## config.mk

```make
export PLATFORM = ihp-sg13g2
export DESIGN_NAME = fetch_queue
export DESIGN_NICKNAME = d
export VERILOG_FILES = /design/src/rtl/fetch_queue.sv
export SDC_FILE = /design/constraint.sdc
export NUM_CORES = 1
export LEC_CHECK = 0
export ABC_CLOCK_PERIOD_IN_PS = 1400
export BUFFER_PORTS_ARGS = -buffer_cell sg13g2_buf_2
export CAP_MARGIN = 10
export CELL_PAD_IN_SITES_DETAIL_PLACEMENT = 1
export CELL_PAD_IN_SITES_GLOBAL_PLACEMENT = 1
export CORE_MARGIN = 20
export CORE_UTILIZATION = 30
export DETAILED_ROUTE_END_ITERATION = 16
export GPL_TIMING_DRIVEN = 0
export HOLD_SLACK_MARGIN = 0.15
export PLACE_DENSITY_LB_ADDON = 0.1
export SYNTH_ARGS = -nofsm -noshare
export SYNTH_HDL_FRONTEND = slang
export SYNTH_SLANG_ARGS = --single-unit
```

## constraint.sdc

```tcl
create_clock -name clk -period 1.4 [get_ports clk]
set_input_delay 0.14 -clock clk [delete_from_list [all_inputs] [get_ports clk]]
set_output_delay 0.14 -clock clk [all_outputs]
set_load 0.1 [all_outputs]
```

## src/rtl/fetch_queue.sv

```systemverilog
// Fetch queue: PC generator feeding a circular buffer of fetch bundles toward decode.
// Defining FETCH_QUEUE_BYPASS_EN lets an empty queue forward the fetched bundle combinationally.
module fetch_queue #(
  parameter int unsigned CORE_WIDTH  = 2,
  parameter int unsigned QUEUE_DEPTH = 4,
  parameter logic [31:0] RESET_PC    = 32'h0
) (
  input  logic                          clk,
  input  logic                          rst,
  output logic [31:0]                   pc_addr,
  input  logic [CORE_WIDTH*32-1:0]      instruction_blk,
  input  logic                          redirect_valid,
  input  logic [31:0]                   redirect_pc,
  input  logic                          deq_ready,
  output logic                          deq_valid,
  output logic [CORE_WIDTH*32-1:0]      deq_instr_blk,
  output logic [31:0]                   deq_pc,
  output logic [$clog2(QUEUE_DEPTH):0]  queue_count
);

  localparam int unsigned PtrW = $clog2(QUEUE_DEPTH);
  localparam int unsigned CntW = PtrW + 1;
  localparam int unsigned BlkW = CORE_WIDTH * 32;
  localparam logic [CntW-1:0] Full   = CntW'(QUEUE_DEPTH);
  localparam logic [31:0]     PcStep = 32'(4 * CORE_WIDTH);

  logic [31:0]     pc_q, pc_d;
  logic [PtrW-1:0] head_q, head_d, tail_q, tail_d;
  logic [CntW-1:0] count_q, count_d;
  logic [BlkW-1:0] blk_q [QUEUE_DEPTH];
  logic [31:0]     bpc_q [QUEUE_DEPTH];

  logic fetch_fire, bypass, enq, deq;
  logic unused_redirect_lsb;

  assign unused_redirect_lsb = ^redirect_pc[1:0];

  assign fetch_fire = !rst && !redirect_valid && (count_q != Full);

`ifdef FETCH_QUEUE_BYPASS_EN
  assign bypass = fetch_fire && (count_q == '0);
`else
  assign bypass = 1'b0;
`endif

  // Only a buffered head can be popped; an accepted bypass bundle never takes an entry.
  assign deq = deq_ready && (count_q != '0);
  assign enq = fetch_fire && !(bypass && deq_ready);

  assign pc_addr     = pc_q;
  assign queue_count = count_q;

  always_comb begin
    deq_valid     = (count_q != '0);
    deq_instr_blk = blk_q[head_q];
    deq_pc        = bpc_q[head_q];
`ifdef FETCH_QUEUE_BYPASS_EN
    if (bypass) begin
      deq_valid     = 1'b1;
      deq_instr_blk = instruction_blk;
      deq_pc        = pc_q;
    end
`endif
  end

  always_comb begin
    pc_d    = pc_q;
    head_d  = head_q;
    tail_d  = tail_q;
    count_d = count_q;
    if (redirect_valid) begin
      pc_d    = {redirect_pc[31:2], 2'b00};
      head_d  = '0;
      tail_d  = '0;
      count_d = '0;
    end else begin
      if (fetch_fire) pc_d = pc_q + PcStep;
      if (enq) tail_d = tail_q + 1'b1;
      if (deq) head_d = head_q + 1'b1;
      case ({enq, deq})
        2'b10:   count_d = count_q + 1'b1;
        2'b01:   count_d = count_q - 1'b1;
        default: ;
      endcase
    end
  end

  always_ff @(posedge clk) begin
    if (rst) begin
      pc_q    <= RESET_PC;
      head_q  <= '0;
      tail_q  <= '0;
      count_q <= '0;
    end else begin
      pc_q    <= pc_d;
      head_q  <= head_d;
      tail_q  <= tail_d;
      count_q <= count_d;
    end
  end

  always_ff @(posedge clk) begin
    if (rst) begin
      for (int i = 0; i < QUEUE_DEPTH; i++) begin
        blk_q[i] <= '0;
        bpc_q[i] <= '0;
      end
    end else if (enq) begin
      blk_q[tail_q] <= instruction_blk;
      bpc_q[tail_q] <= pc_q;
    end
  end

endmodule

```

== After elaboration in Yosys (flattened, before gate mapping) ==
Memory sizes are Yosys's and may differ from the RTL's. A register that Yosys moved wholly into a read port is not among the register bits.
Index checks and enable logic that the tools add are counted.

* Output and inout bits: 132
* Word-level logic and storage cells: 44
* RAM bits: 384
* Memories: 2
* Input bits: 100
* Register bits after elaboration: 39

{| class="wikitable"
|+ Memory list
! memory !! words !! width !! read ports !! clocked after memory_dff !! wr ports !! line !! source
|-
| blk_q || 4 || 64 || 1 || 1 || 4 || 30 || <nowiki>logic [BlkW-1:0] blk_q [QUEUE_DEPTH];</nowiki>
|-
| bpc_q || 4 || 32 || 1 || 1 || 4 || 31 || <nowiki>logic [31:0] bpc_q [QUEUE_DEPTH];</nowiki>
|}

* Add/subtract/negate cells: 5
* Mux-type cells: 18
* Reduce and logical (&&, ||, !) cells: 11
* Equality and inequality tests: 3

{| class="wikitable"
|+ Operators with widths
! cell !! count
|-
| $mux W32 || 3
|-
| $mux W64 || 1
|-
| $reduce_or A64 Y1 || 1
|-
| $add A32 B4 Y32 const B || 1
|-
| $reduce_or A32 Y1 || 1
|-
| $mux W2 || 6
|-
| $mux W1 || 7
|-
| $pmux W3 S2 || 1
|-
| $add A2 B1 Y2 const B || 2
|-
| $reduce_bool A2 Y1 || 2
|-
| $add A3 B1 Y3 const B || 1
|-
| $logic_and A1 B1 Y1 || 3
|-
| $ne A3 B3 Y1 const B || 1
|-
| $reduce_bool A3 Y1 || 1
|-
| $sub A3 B1 Y3 const B || 1
|-
| $eq A2 B1 Y1 const B || 1
|-
| $eq A2 B2 Y1 const B || 1
|-
| $logic_not A1 Y1 || 2
|-
| $reduce_or A2 Y1 || 1
|}

== Logic depth before layout (Yosys ltp) ==
Gate-level depths: netlist (run 1).

* Word-level depth: 8
* Gate-level depth with buffers: 11
* Gate-level depth less buffers: 5

== Worst setup path before layout (run 1) ==
OpenSTA, ideal clock, no wires.

* Path kind: register -> register
* Start: reg count_q[0] (netlist: queue_count[0])
* End: reg with a tool-made name
* Setup time: 120 ps
* Arrival time: 1588 ps
* Clock period less this slack: 1708 ps
* Slack: -308 ps
* Path buffers: 2
* Stages on the path, launching flop included: 8
* Required time: 1280 ps
* Cell sequence: dfrbpq_1 buf_8 nor2_1 buf_4 nand2_1 nand2_1 xor2_1 nor2_1

{| class="wikitable"
|+ RTL lines
! element !! line !! source
|-
| start, declared || 29 || <nowiki>logic [CntW-1:0] count_q, count_d;</nowiki>
|-
| start signal, assigned || 98 || <nowiki>count_q <= count_d;</nowiki>
|}

==> results.yml, run 1 <==
run_status:
  status: "finished, violations left"
  failed_checks: "setup timing"
logic_synthesis:
  synth_area_sq_um: 37900
  syn_inst: 2094
  yosysWarnings: 1
  synthDistinctLibCells: 38
  synthFlopType: "dfrbpq_1"
  postSynthAreaPerCell_sq_um: 18.1
  yosysSeqAreaShare_pct: 53.6
  ys_seq_elements: 415
critical_path:
  worstSetupPathType: "flop to output pin"
  required_ns: 1.26
  arrival_ns: 1.34
  cp_max_fo: 8
  crit_path_start_kind: "flop"
  crit_path_end_kind: "output pin"
  reg2reg_from: "queue_count[0]"
sta:
  setup_slack_ns: -0.0841
  fmax_mhz: 674
  relSlewSlack_pct: 88.9
  drv_fanout: 0
  period_share_pct: 106
  rsz0062_at_grt: "true"
  finalHoldViolCount: 0
  final.min_clock_period_ns: 1.48
  finalSetupViolations: 89
  setup_tns_ns: -2.14
  hold_ws_ns: 0.211
  slew_violations: 0
  worst_pin_slew_ns: 0.278
  clock_skew_ns: 0.00896
global_route:
  grt_pass1_vias: 20000
  grt_usage_pct: 9.87
  grt_remaining_overflow: 0
  grt_pass1_wl_um: 171000
  grt_max_degree: 9
  antenna_found_initial: 0
routing:
  routedWlPerCell_um: 37.8
  drtIter0Drc: 748
  wl_metal3_um: 54200
  antenna_left: 0
  dr_wl_metal4_um: 2170
  route.detailed.drc: 0
  via_per_inst: 5.65
  drt_first_pass_iters: 4
  vias: 18000
  metal2_length_um: 63900
  totalWireLength_um: 120000
die:
  core_area_sq_um: 125000
  start_util_pct: 30.4
  dieHeight_um: 396
  die_w_um: 396
  rows: 93
  taps: 0
  ios: 232
  die_area_sq_um: 157000
cts:
  clock_sinks: 415
  h-tree-depth: 3
  cts_buffers: 61
  path_clk_slew_ns: 0.03
  clock_tree.buffer_depth: 3
  cts_tree: "done"
  clk_latency_ns: 0.30
  cts_root_buf: "buf_16"
placed_design:
  routabilityCongestion: 0.517
  dp_hpwl_um: 89000
  numPortBuffers: 222
  post-place-ws_ns: -1.26
finish:
  drive_gt1_share_pct: 24.6
  layout.nets: 3279
  area_growth_pct: 53.0
  antennaDiodeCount: 0
  utilization_pct: 46.5
flow_run:
  cap_violations: 0
pwr:
  ir_drop_mv: 14.9
  cellPowerDensity_nw_per_um2: 541
  leakage_nw: 4510
hold_path:
  hold_start: "redirect_valid"
  worstHoldPathType: "primary input to flop"
power breakdown:
group	internal [mW]	switching, mW	total (mW)
logic	1.78	2.20	3.98
registers	16.6	0.168	16.8
clock network	6.75	3.84	10.6
sequential cells by signal (all words and copies together) (netlist names), named ones only:
signal / cells
blk_q: 256
bpc_q: 120
pc_addr: 30
queue_count: 3
head_q: 2
tail_q: 2
stage by stage:
stage	instance area [sq um]	total power, mW	instances
2_1_floorplan	41000	18.8	2511
3_3_place_gp	43000	19.6	2733
3_5_place_dp	44200	19.8	2897
4_1_cts	57300	31.4	3157
5_1_grt	58000	32.2	3182
6_report	58000	31.4	3182
cell usage in the layout (no fill, tap or decap), drive strengths merged:
cell	n
buf	788
dlygate4sd3	97
nor3	17
tiehi	415
xnor2	5
or2	7
xor2	6
o21ai	385
nand4	9
a21o	1
nor4	10
nor2b	9
and2	8
mux2	11
dfrbpq	415
a21oi	29
nand3	13
mux4	94
tielo	4
nand2	789
and4	4
inv	10
or3	1
or4	4
a22oi	7
nand2b	5
and3	6
nor2	31
a221oi	2
cell usage after synthesis (11+ instances only):
| library cell | n | area share [%] |
|---|---|---|
| nand2_1 | 788 | 15 |
| dfrbpq_1 | 415 | 54 |
| o21ai_1 | 385 | 9.2 |
| mux4_1 | 94 | 9.4 |
| buf_2 | 66 | 1.6 |
| buf_1 | 65 | 1.2 |
| buf_8 | 46 | 2.9 |
| buf_4 | 37 | 1.4 |
| nor2_1 | 31 | 0.59 |
| a21oi_1 | 27 | 0.65 |
| nor3_1 | 14 | 0.33 |
| nand3_1 | 13 | 0.31 |
| mux2_1 | 11 | 0.53 |
repair_timing:
item	in CTS	in global routing
endpoints found under the hold margin	289	0
resized for setup	885	68
hold buffers	97	0
pin swaps	200	16
setup endpoints to repair	490	474
setup buffers	113	33
routing by layer:
layer / GRT usage [%] / up-vias / share of wire, %
Metal5: 0 / - / 0
Metal4: 0.404 / 0 / 1.8
Metal2: 23.6 / 8523 / 53
Metal3: 16.2 / 215 / 45
Metal1: - / 9256 / -
final timing paths:
path                       endpoint  slack [ns]  depth (start not counted)
setup / recovery  deq_instr_blk[11]       -0.08                          7
hold / removal            tail_q[1]        0.21                          4
setup reg to reg       blk_q[0][36]       -0.05                         12
hold reg to reg        bpc_q[3][12]        0.28                          2
final cells by class:
type | count | area, sq um
Inverter | 9 | 50.8
Buffer | 193 | 4050
Tie cell | 419 | 3040
Fill cell | 7969 | 66800
Clock buffer | 65 | 2950
Multi-Input combinational cell | 1453 | 15100
Clock inverter | 1 | 5.44
Timing Repair Buffer | 627 | 12500
Sequential cell | 415 | 20400
logic make-up (layout without fill, tap and decap cells):
family,count (synthesis),after routing,synth area share (%)
DFF,415,415,53.6
other,2,419,0.0383
and+or+nand+nor,913,913,18.4
buffers and inverters,224,895,7.35
muxes,105,105,9.97
xor gates and xnor gates,11,11,0.421
AOI/OAI and AO/OA,424,424,10.2
worst max-delay path, stage by stage (launching register included):
cell and delay, ns:
dfrbpq_2 0.23, buf_1 0.11, buf_8 0.09, buf_16 0.07, buf_16 0.07, buf_16 0.08, mux4_1 0.27, buf_8 0.13
Note: power is estimated with default switching activity, not from simulation.
==> inputs of run 2 (changes only) <==
Settings changed: CORE_UTILIZATION 30 to 40.
==> results.yml, run 2 (synthesized netlist as in run 1, its figures left out) <==
placed_design:
  routabilityCongestion: 0.525
  numPortBuffers: 222
  post-place-ws_ns: -1.13
  dp_hpwl_um: 82000
  place_area_sq_um: 44200
  placed_cells: 2897
sta:
  clock_skew_ns: 0.00539
  fmax_mhz: 692
  relSlewSlack_pct: 87.9
  final.min_clock_period_ns: 1.44
  hold_ws_ns: 0.207
  period_share_pct: 103
  worst_pin_slew_ns: 0.303
  drv_fanout: 0
  finalSetupViolations: 78
  rsz0062_at_grt: "true"
  finalHoldViolCount: 0
  slew_violations: 0
  setup_slack_ns: -0.0444
finish:
  mostFrequentLayoutCell: "nand2_1"
  layout.nets: 3203
  area_growth_pct: 42.0
  drive_gt1_share_pct: 21.3
  fin_area_sq_um: 53900
  layout_common_cells: "785 x nand2_1, 415 x tiehi, 387 x dfrbpq_1"
  largest_reg_flops: 256
  antennaDiodeCount: 0
  final_cell_count_no_fill: 3106
  top_register: "blk_q"
pwr:
  sw_frac_of_total_pct: 19.3
  pwr-share-seq_pct: 54.5
  ir_drop_mv: 21.6
  power_frac_comb_pct: 11.7
  power_frac_clock_pct: 33.8
  p_int_mw: 24.9
  leakage_nw: 2650
  cellPowerDensity_nw_per_um2: 573
  switchingPower_mw: 5.96
  fin_total_pwr_mw: 30.9
routing:
  vias: 18000
  routedWlPerCell_um: 35.6
  via_per_inst: 5.79
  antenna_left: 0
  totalWireLength_um: 111000
  drtIter0Drc: 825
  wl_metal3_um: 49400
  metal2_length_um: 58500
  dr_wl_metal4_um: 2770
  drt_first_pass_iters: 5
  route.detailed.drc: 0
die:
  die_area_sq_um: 121000
  start_util_pct: 40.8
  core_area_sq_um: 93000
  taps: 0
  dieHeight_um: 348
  die_w_um: 348
  ios: 232
  rows: 80
critical_path:
  arrival_ns: 1.60
  crit_path_end_kind: "flop"
  cp_max_fo: 8
  crit_path_start_kind: "flop"
  worst-r2r-cell-count: 12
  required_ns: 1.56
  worstSetupPathType: "flop to flop"
hold_path:
  hold_path_depth: 4
  worstHoldPathType: "primary input to flop"
cts:
  path_clk_slew_ns: 0.02
  cts_buffers: 61
  clock_tree.buffer_depth: 3
  cts_tree: "done"
  h-tree-depth: 3
  clk_latency_ns: 0.30
  cts_root_buf: "buf_16"
  clock_sinks: 415
global_route:
  grt_remaining_overflow: 0
  grt_pass1_wl_um: 161000
  antenna_found_initial: 0
  grt_max_degree: 9
  grt_usage_pct: 11.7
  grt_pass1_vias: 19500
flow_run:
  cap_violations: 0
run_status:
  status: "finished, violations left"
  failed_checks: "setup timing"
==> run 2: stage by stage <==
step | utilization (%) | setup TNS [ns]
6_report | 57.9 | -1.50
2_1_floorplan | - | -0.0188
3_5_place_dp | 47.5 | -346.54
3_3_place_gp | 46.2 | -26.31
4_1_cts | 57.5 | -11.89
5_1_grt | 57.9 | -23.98
==> run 2: layout make-up <==
| cell class | count | area, sq um |
|---|---|---|
| plain buffers | 208 | 3590 |
| clock buffers | 65 | 2950 |
| clock inverters | 1 | 5.44 |
| fillers | 5736 | 39200 |
| inverters | 9 | 49.0 |
| multi-input cells | 1453 | 14900 |
| flip-flops and latches | 415 | 20400 |
| tie cells | 419 | 3040 |
| repair buffers | 536 | 9020 |
==> run 2: power by group through the flow <==
stage	Sequential, mW	Combinational (mW)	Clock, mW
final	16.8	3.60	10.4
after global routing	16.8	3.81	10.9
after CTS	16.8	3.54	10.5
after detailed placement	16.9	2.80	0
after global placement	16.9	2.65	0
after floorplan	17.1	1.73	0
==> run 2: worst paths after layout <==
check | startpoint | to | slack (ns)
worst max-delay path | queue_count[0] | blk_q[0][54] | -0.04
worst min-delay path | redirect_valid | pc_addr[25] | 0.21
worst max register to register | queue_count[0] | blk_q[0][54] | -0.04
worst min register to register | blk_q[3][40] | blk_q[3][40] | 0.28
==> run 2: layer usage <==
metal	vias up	GRT usage [%]	part of all wire, %
Metal4	4	0.309	2.5
Metal1	9107	-	-
Metal2	8556	28.5	53
Metal5	-	0	0.014
Metal3	309	18.9	45
==> run 2: critical path, stage by stage, from the launching register on <==
cell and delay (ns):
dfrbpq_2 0.21, or2_1 0.16, o21ai_1 0.11, buf_4 0.13, buf_16 0.07, nor3_2 0.04
buf_8 0.09, buf_16 0.08, buf_16 0.08, buf_16 0.07, buf_16 0.07, buf_1 0.07
o21ai_1 0.09
==> run 2: repair_timing <==
item,in CTS,in global routing
hold buffers,97,0
setup buffers,41,12
gates resized for setup,608,36
setup endpoints to repair,487,461
pin swaps,88,25
hold endpoints to repair,288,0
==> inputs of run 3 (changes only) <==
Settings changed: TNS_END_PERCENT set to 10.
==> results.yml, run 3 (synthesized netlist as in run 1, its figures left out) <==
cts:
  clk_latency_ns: 0.30
  h-tree-depth: 3
  cts_buffers: 61
  path_clk_slew_ns: 0.02
  cts_tree: "done"
  clock_tree.buffer_depth: 3
  cts_root_buf: "buf_16"
  clock_sinks: 415
critical_path:
  reg2reg_slack_ns: -0.04
  crit_path_max_incr_delay_ns: 0.30
  worst-r2r-cell-count: 12
  cp_num_cells: 6
  crit_path_end_kind: "output pin"
  cp_slowest_cell: "mux4_1"
  cp_cell_sequence: "buf_8 -> buf_16 -> buf_16 -> buf_16 -> mux4_1 -> buf_8"
  cp_top_family: "buffers and inverters"
  cp_max_fo: 8
  crit_top_cell: "buf_16"
  arrival_ns: 1.31
  crit_path_start_kind: "flop"
  required_ns: 1.26
  reg2reg_from: "queue_count[0]"
  worstSetupPathType: "flop to output pin"
  reg2reg_to: "blk_q[0][54]"
  crit_buf_inv: 5
finish:
  drive_gt1_share_pct: 21.2
  final_cell_count_no_fill: 3092
  fillers: 5758
  mostFrequentLayoutCell: "nand2_1"
  antennaDiodeCount: 0
  layout_common_cells: "782 x nand2_1, 415 x tiehi, 387 x dfrbpq_1"
  layout.nets: 3189
  area_growth_pct: 40.9
  largest_reg_flops: 256
  top_register: "blk_q"
placed_design:
  numPortBuffers: 222
  placed_cells: 2897
  dp_hpwl_um: 82000
  routabilityCongestion: 0.525
pwr:
  ir_drop_mv: 21.8
  leakage_nw: 2660
  power_frac_comb_pct: 11.5
  pwr-share-seq_pct: 54.6
  switchingPower_mw: 5.96
  power_frac_clock_pct: 33.9
  sw_frac_of_total_pct: 19.3
  fin_total_pwr_mw: 30.8
  cellPowerDensity_nw_per_um2: 576
  p_int_mw: 24.8
global_route:
  grt_remaining_overflow: 0
  antenna_found_initial: 0
  grt_pass1_wl_um: 160000
  grt_pass1_vias: 19400
  grt_max_degree: 9
  grt_usage_pct: 11.6
run_status:
  failed_checks: "setup timing"
  status: "finished, violations left"
die:
  ios: 232
  rows: 80
  dieHeight_um: 348
  start_util_pct: 40.8
  taps: 0
  core_area_sq_um: 93000
  die_w_um: 348
  die_area_sq_um: 121000
routing:
  totalWireLength_um: 111000
  route.detailed.drc: 0
  drt_first_pass_iters: 4
  drtIter0Drc: 927
  vias: 18000
  routedWlPerCell_um: 35.8
  via_per_inst: 5.82
  antenna_left: 0
hold_path:
  worstHoldPathType: "primary input to flop"
  min_to: "pc_addr[25]"
  hold_path_depth: 4
  hold_start: "redirect_valid"
sta:
  setup_slack_ns: -0.0482
  finalHoldViolCount: 0
  fmax_mhz: 691
  drv_fanout: 0
  period_share_pct: 103
  rsz0062_at_grt: "true"
  final.min_clock_period_ns: 1.45
  slew_violations: 0
  finalSetupViolations: 74
  clock_skew_ns: 0.00610
  relSlewSlack_pct: 87.9
  worst_pin_slew_ns: 0.304
flow_run:
  cap_violations: 0
==> run 3: area by class of cell <==
class / instances / area [sq um] / area share [%]
buffer: 209 / 3510 / 6.58
multi-input combinational: 1453 / 14900 / 27.8
sequential: 415 / 20400 / 38.1
inverter: 9 / 49.0 / 0.0917
timing repair buffer: 521 / 8640 / 16.2
clock buffer: 65 / 2950 / 5.52
tie: 419 / 3040 / 5.69
clock inverter: 1 / 5.44 / 0.0102
==> run 3: metal layers <==
metal	wire, um	GRT usage, %	vias up
Metal2	58700	28.3	8649
Metal4	2540	0.330	0
Metal1	-	-	9059
Metal5	0	0	-
Metal3	49400	18.9	289
==> run 3: worst register-to-register path, stage delays in order, from the launching register on <==
cell and delay (ns):
dfrbpq_2 0.21, or2_1 0.14, o21ai_1 0.08, buf_4 0.10, buf_16 0.07, nor3_2 0.10
buf_8 0.11, buf_16 0.09, buf_16 0.11, buf_8 0.09, buf_8 0.08, nand2_1 0.07
o21ai_1 0.05
==> run 3: through the flow <==
step           worst slack [ns]  area (sq um)  hold WS [ns]  util (%)  TNS (ns)
3_3_place_gp             -0.413         43000         0.272      46.2    -26.31
6_report                -0.0482         53400         0.206      57.4     -1.13
5_1_grt                  -0.146         53400         0.181      57.4    -22.21
4_1_cts                  -0.118         52500         0.165      56.5    -12.94
3_5_place_dp              -1.13         44200         0.278      47.5   -346.54
2_1_floorplan           -0.0188         41000         0.236         -   -0.0188
==> run 3: what timing repair did <==
action | 4_1_cts | 5_1_grt
hold buffers | 97 | 0
endpoints found under the hold margin | 288 | 0
endpoints found under the setup margin | 487 | 466
pin swaps | 52 | 33
setup buffers | 22 | 16
resized for setup | 547 | 73
==> run 3: worst max path at each step <==
| stage | to | slack, ns |
|---|---|---|
| 5_1_grt | bpc_q[0][18] | -0.15 |
| 3_5_place_dp | blk_q[0][60] | -1.13 |
| 2_1_floorplan | pc_addr[26] | -0.02 |
| 4_1_cts | deq_instr_blk[27] | -0.12 |
| 3_3_place_gp | deq_instr_blk[27] | -0.41 |
| 6_report | deq_instr_blk[27] | -0.05 |
==> run 3: power groups by stage <==
stage               clock network [mW]  logic, mW  registers, mW
floorplan                            0       1.73           17.1
global placement                     0       2.65           16.9
detailed placement                   0       2.80           16.9
CTS                               10.5       3.42           16.8
global route                      10.9       3.75           16.8
finish                            10.4       3.54           16.8
